==> config.mk <==
export PLATFORM = asap7
export DESIGN_NAME = fetch_ctrl
export DESIGN_NICKNAME = d
export VERILOG_FILES = /design/src/rtl/cpu_pkg.sv /design/src/rtl/load_use_detect.sv /design/src/rtl/fetch_ctrl.sv
export SDC_FILE = /design/constraint.sdc
export NUM_CORES = 1
export LEC_CHECK = 0
export BUFFER_PORTS_ARGS = -buffer_cell BUFx3_ASAP7_75t_R
export CAP_MARGIN = 10
export CORE_UTILIZATION = 40
export CORNER = TC
export CTS_BUF_LIST = BUFx4_ASAP7_75t_R BUFx8_ASAP7_75t_R BUFx16f_ASAP7_75t_R
export DETAILED_ROUTE_END_ITERATION = 10
export HOLD_SLACK_MARGIN = 5.0
export SKIP_CTS_REPAIR_TIMING = 1
export SLEW_MARGIN = 10
export SYNTH_ARGS = -nofsm -noshare
export SYNTH_HDL_FRONTEND = slang
export SYNTH_SLANG_ARGS = --single-unit
export TNS_END_PERCENT = 1
==> constraint.sdc <==
# times in ps, capacitances in fF
create_clock -name clk_i -period 950 [get_ports clk_i]
set_input_delay 0 -clock clk_i [delete_from_list [all_inputs] [get_ports clk_i]]
set_output_delay 0 -clock clk_i [all_outputs]
set_load 2 [all_outputs]
==> src/rtl/cpu_pkg.sv <==
// Shared CPU front-end definitions: fetch sequencer states, PC increment and NOP encoding.
package cpu_pkg;

    typedef enum logic [1:0] {
        IDLE       = 2'd0,
        RUN        = 2'd1,
        REDIR_WAIT = 2'd2
    } fetch_state_e;

    localparam logic [31:0] PC_INC    = 32'd4;
    localparam logic [31:0] NOP_INSTR = 32'h0000_0000;

endpackage

==> src/rtl/load_use_detect.sv <==
// Load-use hazard comparator: the load in EX writes a register the ID instruction reads.
module load_use_detect
    import cpu_pkg::*;
#(
    parameter int unsigned REG_AW = 5
) (
    input  logic              i_idex_memread,
    input  logic [REG_AW-1:0] i_idex_rt,
    input  logic [REG_AW-1:0] i_ifid_rs,
    input  logic [REG_AW-1:0] i_ifid_rt,
    output logic              o_load_use
);

    logic w_rt_nonzero;
    logic w_src_match;

    // Register 0 is hardwired, so a load targeting it never creates a dependency.
    assign w_rt_nonzero = (i_idex_rt != REG_AW'(0));
    assign w_src_match  = (i_idex_rt == i_ifid_rs) || (i_idex_rt == i_ifid_rt);
    assign o_load_use   = i_idex_memread && w_rt_nonzero && w_src_match;

endmodule

==> src/rtl/fetch_ctrl.sv <==
// Front-end sequencer: picks next PC and drives PC hold, IF/ID write/flush and ID/EX bubble.
module fetch_ctrl
    import cpu_pkg::*;
#(
    parameter int unsigned REG_AW = 5,
    parameter int unsigned CNT_W  = 16
) (
    input  logic              clk_i,
    input  logic              rst_i,
    input  logic              start_i,
    input  logic [31:0]       pc_i,
    input  logic              imem_stall_i,
    input  logic              redirect_i,
    input  logic [31:0]       redirect_tgt_i,
    input  logic              idex_memread_i,
    input  logic [REG_AW-1:0] idex_rt_i,
    input  logic [REG_AW-1:0] ifid_rs_i,
    input  logic [REG_AW-1:0] ifid_rt_i,
    output logic [31:0]       pc_next_o,
    output logic              hazard_o,
    output logic              ifid_write_o,
    output logic              ifid_flush_o,
    output logic              idex_bubble_o,
    output logic [CNT_W-1:0]  stall_cnt_o,
    output logic [CNT_W-1:0]  flush_cnt_o
);

    localparam logic [CNT_W-1:0] CNT_MAX = '1;

    fetch_state_e     r_state;
    fetch_state_e     w_next_state;
    logic [31:0]      r_pend;
    logic [CNT_W-1:0] r_stall_cnt;
    logic [CNT_W-1:0] r_flush_cnt;
    logic             w_load_use;
    logic             w_pend_load;
    logic             w_stall_inc;

    load_use_detect #(
        .REG_AW (REG_AW)
    ) u_load_use (
        .i_idex_memread (idex_memread_i),
        .i_idex_rt      (idex_rt_i),
        .i_ifid_rs      (ifid_rs_i),
        .i_ifid_rt      (ifid_rt_i),
        .o_load_use     (w_load_use)
    );

    // State register
    always_ff @(posedge clk_i or negedge rst_i) begin
        if (!rst_i) begin
            r_state <= IDLE;
        end else begin
            r_state <= w_next_state;
        end
    end

    // Next-state logic; dropping start_i always returns to IDLE
    always_comb begin
        w_next_state = r_state;
        if (!start_i) begin
            w_next_state = IDLE;
        end else begin
            case (r_state)
                IDLE: w_next_state = RUN;
                RUN: begin
                    if (!w_load_use && redirect_i && imem_stall_i) begin
                        w_next_state = REDIR_WAIT;
                    end
                end
                REDIR_WAIT: begin
                    if (!imem_stall_i) begin
                        w_next_state = RUN;
                    end
                end
                default: w_next_state = IDLE;
            endcase
        end
    end

    // Output logic; defaults are the IDLE (hold everything, bubble EX) values
    always_comb begin
        pc_next_o     = pc_i;
        hazard_o      = 1'b1;
        ifid_write_o  = 1'b0;
        ifid_flush_o  = 1'b0;
        idex_bubble_o = 1'b1;
        if (start_i) begin
            case (r_state)
                RUN: begin
                    if (!w_load_use) begin
                        if (redirect_i && imem_stall_i) begin
                            ifid_write_o  = 1'b1;
                            ifid_flush_o  = 1'b1;
                            idex_bubble_o = 1'b0;
                        end else if (redirect_i) begin
                            pc_next_o     = redirect_tgt_i;
                            hazard_o      = 1'b0;
                            ifid_write_o  = 1'b1;
                            ifid_flush_o  = 1'b1;
                            idex_bubble_o = 1'b0;
                        end else if (!imem_stall_i) begin
                            pc_next_o     = pc_i + PC_INC;
                            hazard_o      = 1'b0;
                            ifid_write_o  = 1'b1;
                            idex_bubble_o = 1'b0;
                        end
                    end
                end
                REDIR_WAIT: begin
                    // The word arriving from the old PC is wrong-path, so it is flushed too
                    ifid_write_o  = 1'b1;
                    ifid_flush_o  = 1'b1;
                    idex_bubble_o = 1'b0;
                    if (!imem_stall_i) begin
                        pc_next_o = r_pend;
                        hazard_o  = 1'b0;
                    end
                end
                default: ;
            endcase
        end
    end

    assign w_pend_load = (r_state == RUN) && (w_next_state == REDIR_WAIT);
    assign w_stall_inc = start_i && (r_state != IDLE) && hazard_o;

    // Redirect target held while imem finishes the in-flight fetch
    always_ff @(posedge clk_i or negedge rst_i) begin
        if (!rst_i) begin
            r_pend <= 32'd0;
        end else if (!start_i) begin
            r_pend <= 32'd0;
        end else if (w_pend_load) begin
            r_pend <= redirect_tgt_i;
        end
    end

    // Saturating performance counters
    always_ff @(posedge clk_i or negedge rst_i) begin
        if (!rst_i) begin
            r_stall_cnt <= '0;
            r_flush_cnt <= '0;
        end else begin
            if (w_stall_inc && (r_stall_cnt != CNT_MAX)) begin
                r_stall_cnt <= r_stall_cnt + CNT_W'(1);
            end
            if (ifid_flush_o && (r_flush_cnt != CNT_MAX)) begin
                r_flush_cnt <= r_flush_cnt + CNT_W'(1);
            end
        end
    end

    assign stall_cnt_o = r_stall_cnt;
    assign flush_cnt_o = r_flush_cnt;

endmodule
==> results of run 1 <==
==> registers in the layout, indices dropped and copies added (netlist names) <==
| register | cells |
|---|---|
| r_pend | 32 |
| flush_cnt_o | 16 |
| stall_cnt_o | 16 |
| r_state | 2 |
==> worst reg2reg max path, delay by kind of cell, from the launching register on <==
kind	cells	stage delay, ps
AOI/OAI and AO/OA	1	54
and+or+nand+nor	2	288
buffers and inverters	2	59
DFF	1	85
==> logic make-up (layout without fill, tap and decap cells) <==
kind of cell / Yosys count / after routing / synth area share [%]
AOI/OAI and AO/OA: 215 / 215 / 30.32
xor gates and xnor gates: 31 / 31 / 6.095
other: 1 / 66 / 0.05254
DFF: 66 / 66 / 30.05
and+or+nand+nor: 203 / 203 / 24.43
buffers and inverters: 129 / 395 / 9.054
==> cell type report <==
type / count / area, µm² / share of cell area, %
inverters: 85 / 3.747 / 3.383
repair buffers: 294 / 23.78 / 21.47
multi-input cells: 449 / 50.65 / 45.73
clock inverters: 6 / 0.4957 / 0.4475
well taps: 106 / 3.091 / 2.791
tie cells: 66 / 2.887 / 2.606
flip-flops and latches: 66 / 25.02 / 22.59
clock buffers: 10 / 1.094 / 0.9872
==> layer usage <==
layer / global-route usage (%) / share of wire [%] / vias to the layer above / wire length, µm
M3: 20.26 / 48 / 535 / 1184
M7: 0 / 0 / - / 0
M5: 3.294 / 3.9 / 0 / 96
M6: 0 / 0 / 0 / 0
M4: 3.839 / 11 / 103 / 281
M2: 23.68 / 36 / 4333 / 898
M1: - / - / 2942 / -
==> through the flow <==
step	power, mW	instance area [µm²]	hold slack [ps]
after floorplan	0.1514	86.09	-21.16
after global placement	0.1894	98.87	23.00
after detailed placement	0.1904	98.87	22.76
after CTS	0.2472	100.5	-51.67
after global routing	0.2657	110.8	5.325
final	0.2557	110.8	8.434
==> placed cells by master, fill, tap and decap left out, types with 9 or more instances in the layout <==
master,instances
OA211x2,22
AND4x1,23
AND3x1,27
OR3x1,23
XNOR2x2,24
BUFx4,9
OAI21x1,15
BUFx2,139
INVx1,83
AOI21x1,15
BUFx3,154
OA21x2,23
AO221x1,10
AO21x1,60
DFFASRHQNx1,66
NAND2x1,26
NOR2x1,10
OR4x1,15
AND2x2,33
OR5x1,13
AO22x2,30
TIEHIx1,66
AO22x1,17
==> power by group through the flow <==
stage / Clock, mW / Combinational (mW) / Sequential, mW
3_5_place_dp: 0 / 0.106 / 0.0848
3_3_place_gp: 0 / 0.105 / 0.0844
6_report: 0.0576 / 0.115 / 0.0831
4_1_cts: 0.0582 / 0.106 / 0.0829
2_1_floorplan: 0 / 0.0684 / 0.0829
5_1_grt: 0.0614 / 0.120 / 0.0839
==> cells in the mapped netlist, drive strengths merged, types with 2 or more instances <==
cell type and count:
DFFASRHQN 66, NAND2 26, AOI22 2, NOR2 11, OA222 2, AO21 61
OR3 25, INV 85, OAI21 15, OR2 7, AND3 29, AOI21 15
NAND3 2, AO22 47, OR4 16, AND4 26, AND5 10, OA21 23
BUF 44, AND2 34, XNOR2 31, AO32 6, OA22 4, NOR3 4
OA211 22, AO222 5, OR5 13, AO221 10
==> path summary, 6_finish.rpt <==
check | end | cells past startpoint | from
min in group asynchronous | stall_cnt_o[0] | 7 | rst_i
max in group asynchronous | r_pend[18] | 8 | rst_i
worst max-delay path | r_pend[29] | 5 | r_state[0]
worst min-delay path | r_state[1] | 4 | imem_stall_i
worst max register to register | r_pend[29] | 5 | r_state[0]
worst min register to register | stall_cnt_o[13] | 1 | stall_cnt_o[13]
==> flow_summary.json, run 1 <==
{
  "outcome": "finished clean",
  "htreeDepth": 3,
  "post-place-ws_ps": 485.5,
  "dp_hpwl_um": 1635,
  "synthTopCellsByArea": "DFFASRHQNx1, AO21x1, AO22x2",
  "synthesis.area_um2": 83.25,
  "leakage_nw": 86.80,
  "maxSlewHeadroom_pct": 19.42,
  "maxCapViolations": 0,
  "clkPwrFrac_pct": 22.5,
  "intPower_mw": 0.1559,
  "hold_viol": 0,
  "cp_data_required_time_ps": 998,
  "synth_flop_cell": "DFFASRHQNx1",
  "max_freq_mhz": 1995,
  "async_reset_ff_share_pct": 100.0,
  "rows": 53,
  "dp.cells": 926,
  "remaining_drc_errors": 0,
  "crit_path_end_kind": "register",
  "clockRootBuffer": "BUFx4",
  "setup_violations": 0,
  "drtIter0Drc": 224,
  "gp_congestion": 0.5787,
  "port_buffers": 152,
  "netlist.area_leader.share_pct": 30.05,
  "die_h_um": 16.43,
  "cp_max_fo": 33,
  "cpPeakStageDelay_ps": 151,
  "die-area_um2": 269.8,
  "initial_core_util_pct": 40.50,
  "clock_latency_ps": 65,
  "period_needed_ps": 501.3,
  "dr.pass1.iters": 4,
  "grt_max_degree": 67,
  "cts_tree": "built",
  "worst-path-buf-inv": 2,
  "drt_wl_total_um": 2461,
  "seq_area_frac_synth_pct": 30.05,
  "p_per_area_nw_per_um2": 2309,
  "synth_area_leader_cell": "DFFASRHQNx1",
  "critPathArrivalTime_ps": 549,
  "synthCells": 645,
  "p_sw_share_pct": 39.01,
  "hp-class": "input pin to register",
  "period_share_pct": 52.77,
  "vias": 7913,
  "critPathTopFamily": "simple AND/OR/NAND/NOR gates",
  "syn_area_per_cell_um2": 0.1291,
  "ys_types": 47,
  "p_sw_mw": 0.09974,
  "path_clk_slew_ps": 24,
  "worst_slew_pin_slew_ps": 257.9,
  "core_um2": 205.5,
  "crit_chain": "INVx1 -> AND3x1 -> AND3x1 -> AO22x2 -> BUFx2",
  "vdd_ir_drop_max_mv": 0.8277,
  "ys_warn_count": 1,
  "ios": 153,
  "grt_pass1_wl_um": 3527,
  "cts.sinks": 66,
  "combPwrFrac_pct": 45.0,
  "gr-usage-all-layers_pct": 10.41,
  "fin_skew_ps": 5.524,
  "grt.overflow.total": 0,
  "fillers": 1177,
  "routedWlPerCell_um": 2.274,
  "final_cells": 1082,
  "synth-seq-cells": 66,
  "diodes": 0,
  "slew_violations": 0,
  "path_common_cell": "AND3x1",
  "final_antenna_net_count": 0,
  "cts-buffers-inserted": 9,
  "die_w_um": 16.43,
  "critical-path-slowest-cell": "AND3x1",
  "setup_slack_ps": 448.7,
  "fin_nets": 1056,
  "final_util_pct": 53.89,
  "clk_path_buf_depth": 2,
  "cp-start-kind": "register",
  "criticalPathCategory": "register to register",
  "final_layout_size_suffix_gt1_share_pct": 48.87,
  "area_delta_synth_final_pct": 33.05,
  "p_seq_share_pct": 32.5,
  "ff2ff_setup_slack_ps": 449,
  "setup_tns_ps": 0,
  "first_global_vias": 6762,
  "rsz0062_at_grt": "no",
  "routed_via_density": 7.313
}
No activity file was read; power rests on OpenSTA's default activity.
==> run 2: changes to the inputs <==
Settings changed: PLACE_DENSITY from default to 0.66.
Clock period 950 ps to 460 ps, I/O delays scaled along.
==> run 2 against run 1 <==
Sequential cell count unchanged. Non-clock buffer count increased by 4. Via count down 0.53%. Highest routed layer unchanged. Die area stayed put. Register-to-register slack lost 370 ps. Global-route usage is 0.22 points lower.
==> flow_summary.json, run 2 (same netlist as run 1, synthesis figures left out) <==
{
  "vias": 7871,
  "routedWlPerCell_um": 2.194,
  "dp_hpwl_um": 1652,
  "routed_via_density": 7.254,
  "cp_max_fo": 23,
  "core_um2": 205.5,
  "critical-path-slowest-cell": "DFFASRHQNx1",
  "worst-path-buf-inv": 3,
  "crit_chain": "INVx1 -> AND3x1 -> BUFx3 -> OA21x2 -> OA211x2 -> AO222x2 -> BUFx3",
  "remaining_drc_errors": 0,
  "slew_violations": 0,
  "layout_common_cells": "BUFx3, BUFx2, INVx1",
  "rows": 53,
  "vdd_ir_drop_max_mv": 1.724,
  "port_buffers": 152,
  "htreeDepth": 3,
  "path_clk_slew_ps": 25,
  "period_share_pct": 91.60,
  "period_needed_ps": 421.4,
  "grt_pass1_wl_um": 3479,
  "worst_slew_pin_slew_ps": 168.2,
  "rsz0062_at_grt": "no",
  "ff2ff_setup_slack_ps": 74,
  "top_layer_used": "M5",
  "grt.overflow.total": 0,
  "path_common_cell": "BUFx3",
  "leakage_nw": 87.44,
  "setup_tns_ps": 0,
  "critPathArrivalTime_ps": 421,
  "cts_tree": "built",
  "criticalPathCategory": "register to output port",
  "cp_data_required_time_ps": 460,
  "final_antenna_net_count": 0,
  "dr.pass1.iters": 4,
  "cp-start-kind": "register",
  "first_global_vias": 6626,
  "multi_input_area_um2": 50.65,
  "final_layout_size_suffix_gt1_share_pct": 49.03,
  "outcome": "finished clean",
  "drtIter0Drc": 160,
  "max_freq_mhz": 2373,
  "crit_path_end_kind": "output port",
  "dp.cells": 933,
  "ios": 153,
  "fillers": 1236,
  "maxCapViolations": 0,
  "fin_nets": 1060,
  "gp_congestion": 0.5671,
  "m3RoutedLength_um": 1118,
  "grt_max_degree": 67,
  "clock_latency_ps": 66,
  "hp-class": "input pin to register",
  "maxSlewHeadroom_pct": 47.45,
  "fin_skew_ps": 5.226,
  "p_per_area_nw_per_um2": 4698,
  "cp.depth": 7,
  "die_w_um": 16.43,
  "drt-m2-wl_um": 869,
  "cts.sinks": 66,
  "layout_commonest_cell": "BUFx3",
  "gr-usage-all-layers_pct": 10.18,
  "diodes": 0,
  "wl_m4_um": 296,
  "area_delta_synth_final_pct": 33.29,
  "final_cells": 1085,
  "cpPeakStageDelay_ps": 84,
  "die-area_um2": 269.8,
  "setup_violations": 0,
  "hold_viol": 0,
  "drt_wl_total_um": 2381,
  "critPathTopFamily": "buffers and inverters",
  "cts-buffers-inserted": 9,
  "clk_path_buf_depth": 2,
  "initial_core_util_pct": 40.50,
  "largest_register_ffs": 32,
  "clockRootBuffer": "BUFx4",
  "seq_area_um2": 25.02,
  "die_h_um": 16.43,
  "holdPathStages": 4,
  "reg2reg_depth": 6,
  "top_register": "r_pend"
}
## run 2: cell count changes in the layout (fill, tap and decap cells not counted), sizes merged
cell,previous run,this run
BUF,304,307
## run 2: area by class of cell
class                      count  area share [%]
multi-input combinational    449           45.64
timing repair buffer         298           21.74
tap                          106           2.785
clock inverter                 6          0.4730
tie                           66           2.602
sequential                    66           22.55
inverter                      85           3.377
clock buffer                   9          0.8278
## run 2: worst reg2reg max path: cells and delay by family, from the launching register on
kind / cells / stage delay, ps
simple gates: 3 / 167
xor+xnor: 1 / 31
flops: 1 / 86
buf+inv: 1 / 40
compound gates: 1 / 44
## run 2: final timing paths
check | start | to
worst max-delay path | r_state[0] | pc_next_o[26]
worst min-delay path | imem_stall_i | r_state[1]
worst max register to register | r_state[0] | flush_cnt_o[9]
worst min register to register | stall_cnt_o[13] | stall_cnt_o[13]
max in group asynchronous | rst_i | flush_cnt_o[3]
min in group asynchronous | rst_i | r_pend[21]
## run 2: per-stage QoR
stage / total power, mW / utilization, % / cell area [µm²] / hold slack, ps / setup WS, ps
5_1_grt: 0.5400 / 53.99 / 111.0 / 7.993 / 22.11
3_5_place_dp: 0.3937 / 48.43 / 99.54 / 22.92 / 80.38
4_1_cts: 0.5056 / 49.13 / 101.0 / -51.87 / 42.41
6_report: 0.5214 / 53.99 / 111.0 / 10.06 / 38.64
3_3_place_gp: 0.3926 / 48.43 / 99.54 / 23.08 / 84.46
2_1_floorplan: 0.3125 / - / 86.09 / -21.16 / 125.7
## run 2: layer usage
layer / global-route usage, % / vias up
M7: 0 / -
M6: 0 / 0
M5: 3.371 / 0
M4: 3.943 / 89
M3: 19.25 / 589
M2: 23.57 / 4245
M1: - / 2948
## run 2: where the power goes
| part | switching (mW) | internal, mW |
|---|---|---|
| Sequential | 0.0237 | 0.148 |
| Clock | 0.0714 | 0.0418 |
| Combinational | 0.111 | 0.125 |
==> run 3: changes to the inputs <==
Settings changed: CELL_PAD_IN_SITES_DETAIL_PLACEMENT from default to 0, CELL_PAD_IN_SITES_GLOBAL_PLACEMENT from default to 1, CORE_UTILIZATION 40 to 39, PLACE_DENSITY 0.66 to default, PLACE_DENSITY_LB_ADDON from default to 0.1.
==> run 3 against run 2 <==
Die area increased by 2.3%. Utilization decreased by 0.68 points. Critical path type unchanged. Register-to-register slack improved by 9 ps. Sequential cell count unchanged. Worst setup slack improved by 7.5 ps.
==> flow_summary.json, run 3 (same netlist as run 1, synthesis figures left out) <==
{
  "die-area_um2": 275.9,
  "diodes": 0,
  "maxCapViolations": 0,
  "wl_m4_um": 248,
  "period_needed_ps": 413.9,
  "final_antenna_net_count": 0,
  "die_w_um": 16.61,
  "vias": 7966,
  "drtIter0Drc": 148,
  "setup_violations": 0,
  "final_layout_size_suffix_gt1_share_pct": 49.13,
  "period_share_pct": 89.98,
  "grt.overflow.total": 0,
  "postPlaceCellArea_um2": 99.39,
  "hp-class": "input pin to register",
  "vdd_ir_drop_max_mv": 1.763,
  "ff2ff_setup_slack_ps": 83,
  "cts.sinks": 66,
  "setup_tns_ps": 0,
  "leakage_nw": 87.54,
  "slew_violations": 0,
  "path_clk_slew_ps": 25,
  "top_register": "r_pend",
  "maxSlewHeadroom_pct": 55.16,
  "first_global_vias": 6839,
  "cp_max_fo": 11,
  "ios": 153,
  "cts_tree": "built",
  "clockRootBuffer": "BUFx4",
  "gp_congestion": 0.5777,
  "rows": 53,
  "max_freq_mhz": 2416,
  "area_delta_synth_final_pct": 33.59,
  "outcome": "finished clean",
  "layout_common_cells": "BUFx3, BUFx2, INVx1",
  "gr-usage-all-layers_pct": 10.37,
  "final_area_um2": 111.2,
  "largest_register_ffs": 32,
  "routedWlPerCell_um": 2.323,
  "dp_hpwl_um": 1687,
  "grt_pass1_wl_um": 3678,
  "m3RoutedLength_um": 1217,
  "crit_path_end_kind": "output port",
  "core_um2": 208.6,
  "dr.pass1.iters": 4,
  "clk_path_buf_depth": 2,
  "critPathArrivalTime_ps": 414,
  "drt-m2-wl_um": 953,
  "fillers": 1215,
  "layout_commonest_cell": "BUFx3",
  "routed_via_density": 7.328,
  "holdWs_ps": 10.63,
  "hold_viol": 0,
  "initial_core_util_pct": 39.90,
  "grt_max_degree": 67,
  "top_layer_used": "M5",
  "fin_nets": 1061,
  "drt_wl_total_um": 2525,
  "p_per_area_nw_per_um2": 4774,
  "cp-start-kind": "register",
  "worst_slew_pin_slew_ps": 143.5,
  "remaining_drc_errors": 0,
  "cts-buffers-inserted": 9,
  "final_util_pct": 53.31,
  "port_buffers": 152,
  "clock_latency_ps": 65,
  "htreeDepth": 3,
  "rsz0062_at_grt": "no",
  "cp_data_required_time_ps": 460,
  "fin_skew_ps": 4.526,
  "criticalPathCategory": "register to output port",
  "die_h_um": 16.61
}
==> run 3: metrics by stage <==
step / worst slack [ps] / cells / total power, mW
after floorplan: 125.7 / 710 / 0.3125
final: 46.10 / 1087 / 0.5309
after detailed placement: 85.79 / 932 / 0.3942
after global placement: 90.35 / 932 / 0.3924
after global routing: 35.00 / 1087 / 0.5514
after CTS: 51.30 / 948 / 0.5141
==> run 3: power by group <==
| group | internal (mW) | leakage, nW | switching [mW] |
|---|---|---|---|
| logic | 0.126 | 75.2 | 0.112 |
| registers | 0.148 | 10.5 | 0.0238 |
| clock network | 0.0483 | 1.88 | 0.0728 |
| total | 0.322 | 87.5 | 0.209 |
==> run 3: worst max-delay path, cell delays in order (launching register included) <==
cell and delay (ps):
DFFASRHQNx1 88, INVx1 43, AND2x2 47, OAI21x1 43
AO21x1 41, AO221x1 35, OA221x2 27, BUFx3 20
==> run 3: final cells by class <==
class | instances | area [µm²] | area share, %
multi-input combinational | 449 | 50.65 | 45.54
sequential | 66 | 25.02 | 22.50
timing repair buffer | 299 | 24.23 | 21.79
inverter | 85 | 3.747 | 3.369
tap | 106 | 3.091 | 2.779
tie | 66 | 2.887 | 2.596
clock buffer | 10 | 1.094 | 0.9832
clock inverter | 6 | 0.4957 | 0.4457
==> run 3: path summary, 6_finish.rpt <==
check                           startpoint              end  cells past startpoint
hold / removal                imem_stall_i       r_state[1]                      4
min in group asynchronous            rst_i       r_pend[10]                      6
hold reg to reg            stall_cnt_o[13]  stall_cnt_o[13]                      1
setup / recovery                r_state[0]    pc_next_o[17]                      7
setup reg to reg            flush_cnt_o[1]   flush_cnt_o[9]                      6
max in group asynchronous            rst_i        r_pend[2]                      7
==> run 3: layer usage <==
| layer | GRT usage, % | up-vias |
|---|---|---|
| M3 | 20.05 | 513 |
| M2 | 23.43 | 4410 |
| M1 | - | 2955 |
| M7 | 0 | - |
| M5 | 3.714 | 0 |
| M4 | 3.672 | 88 |
| M6 | 0 | 0 |
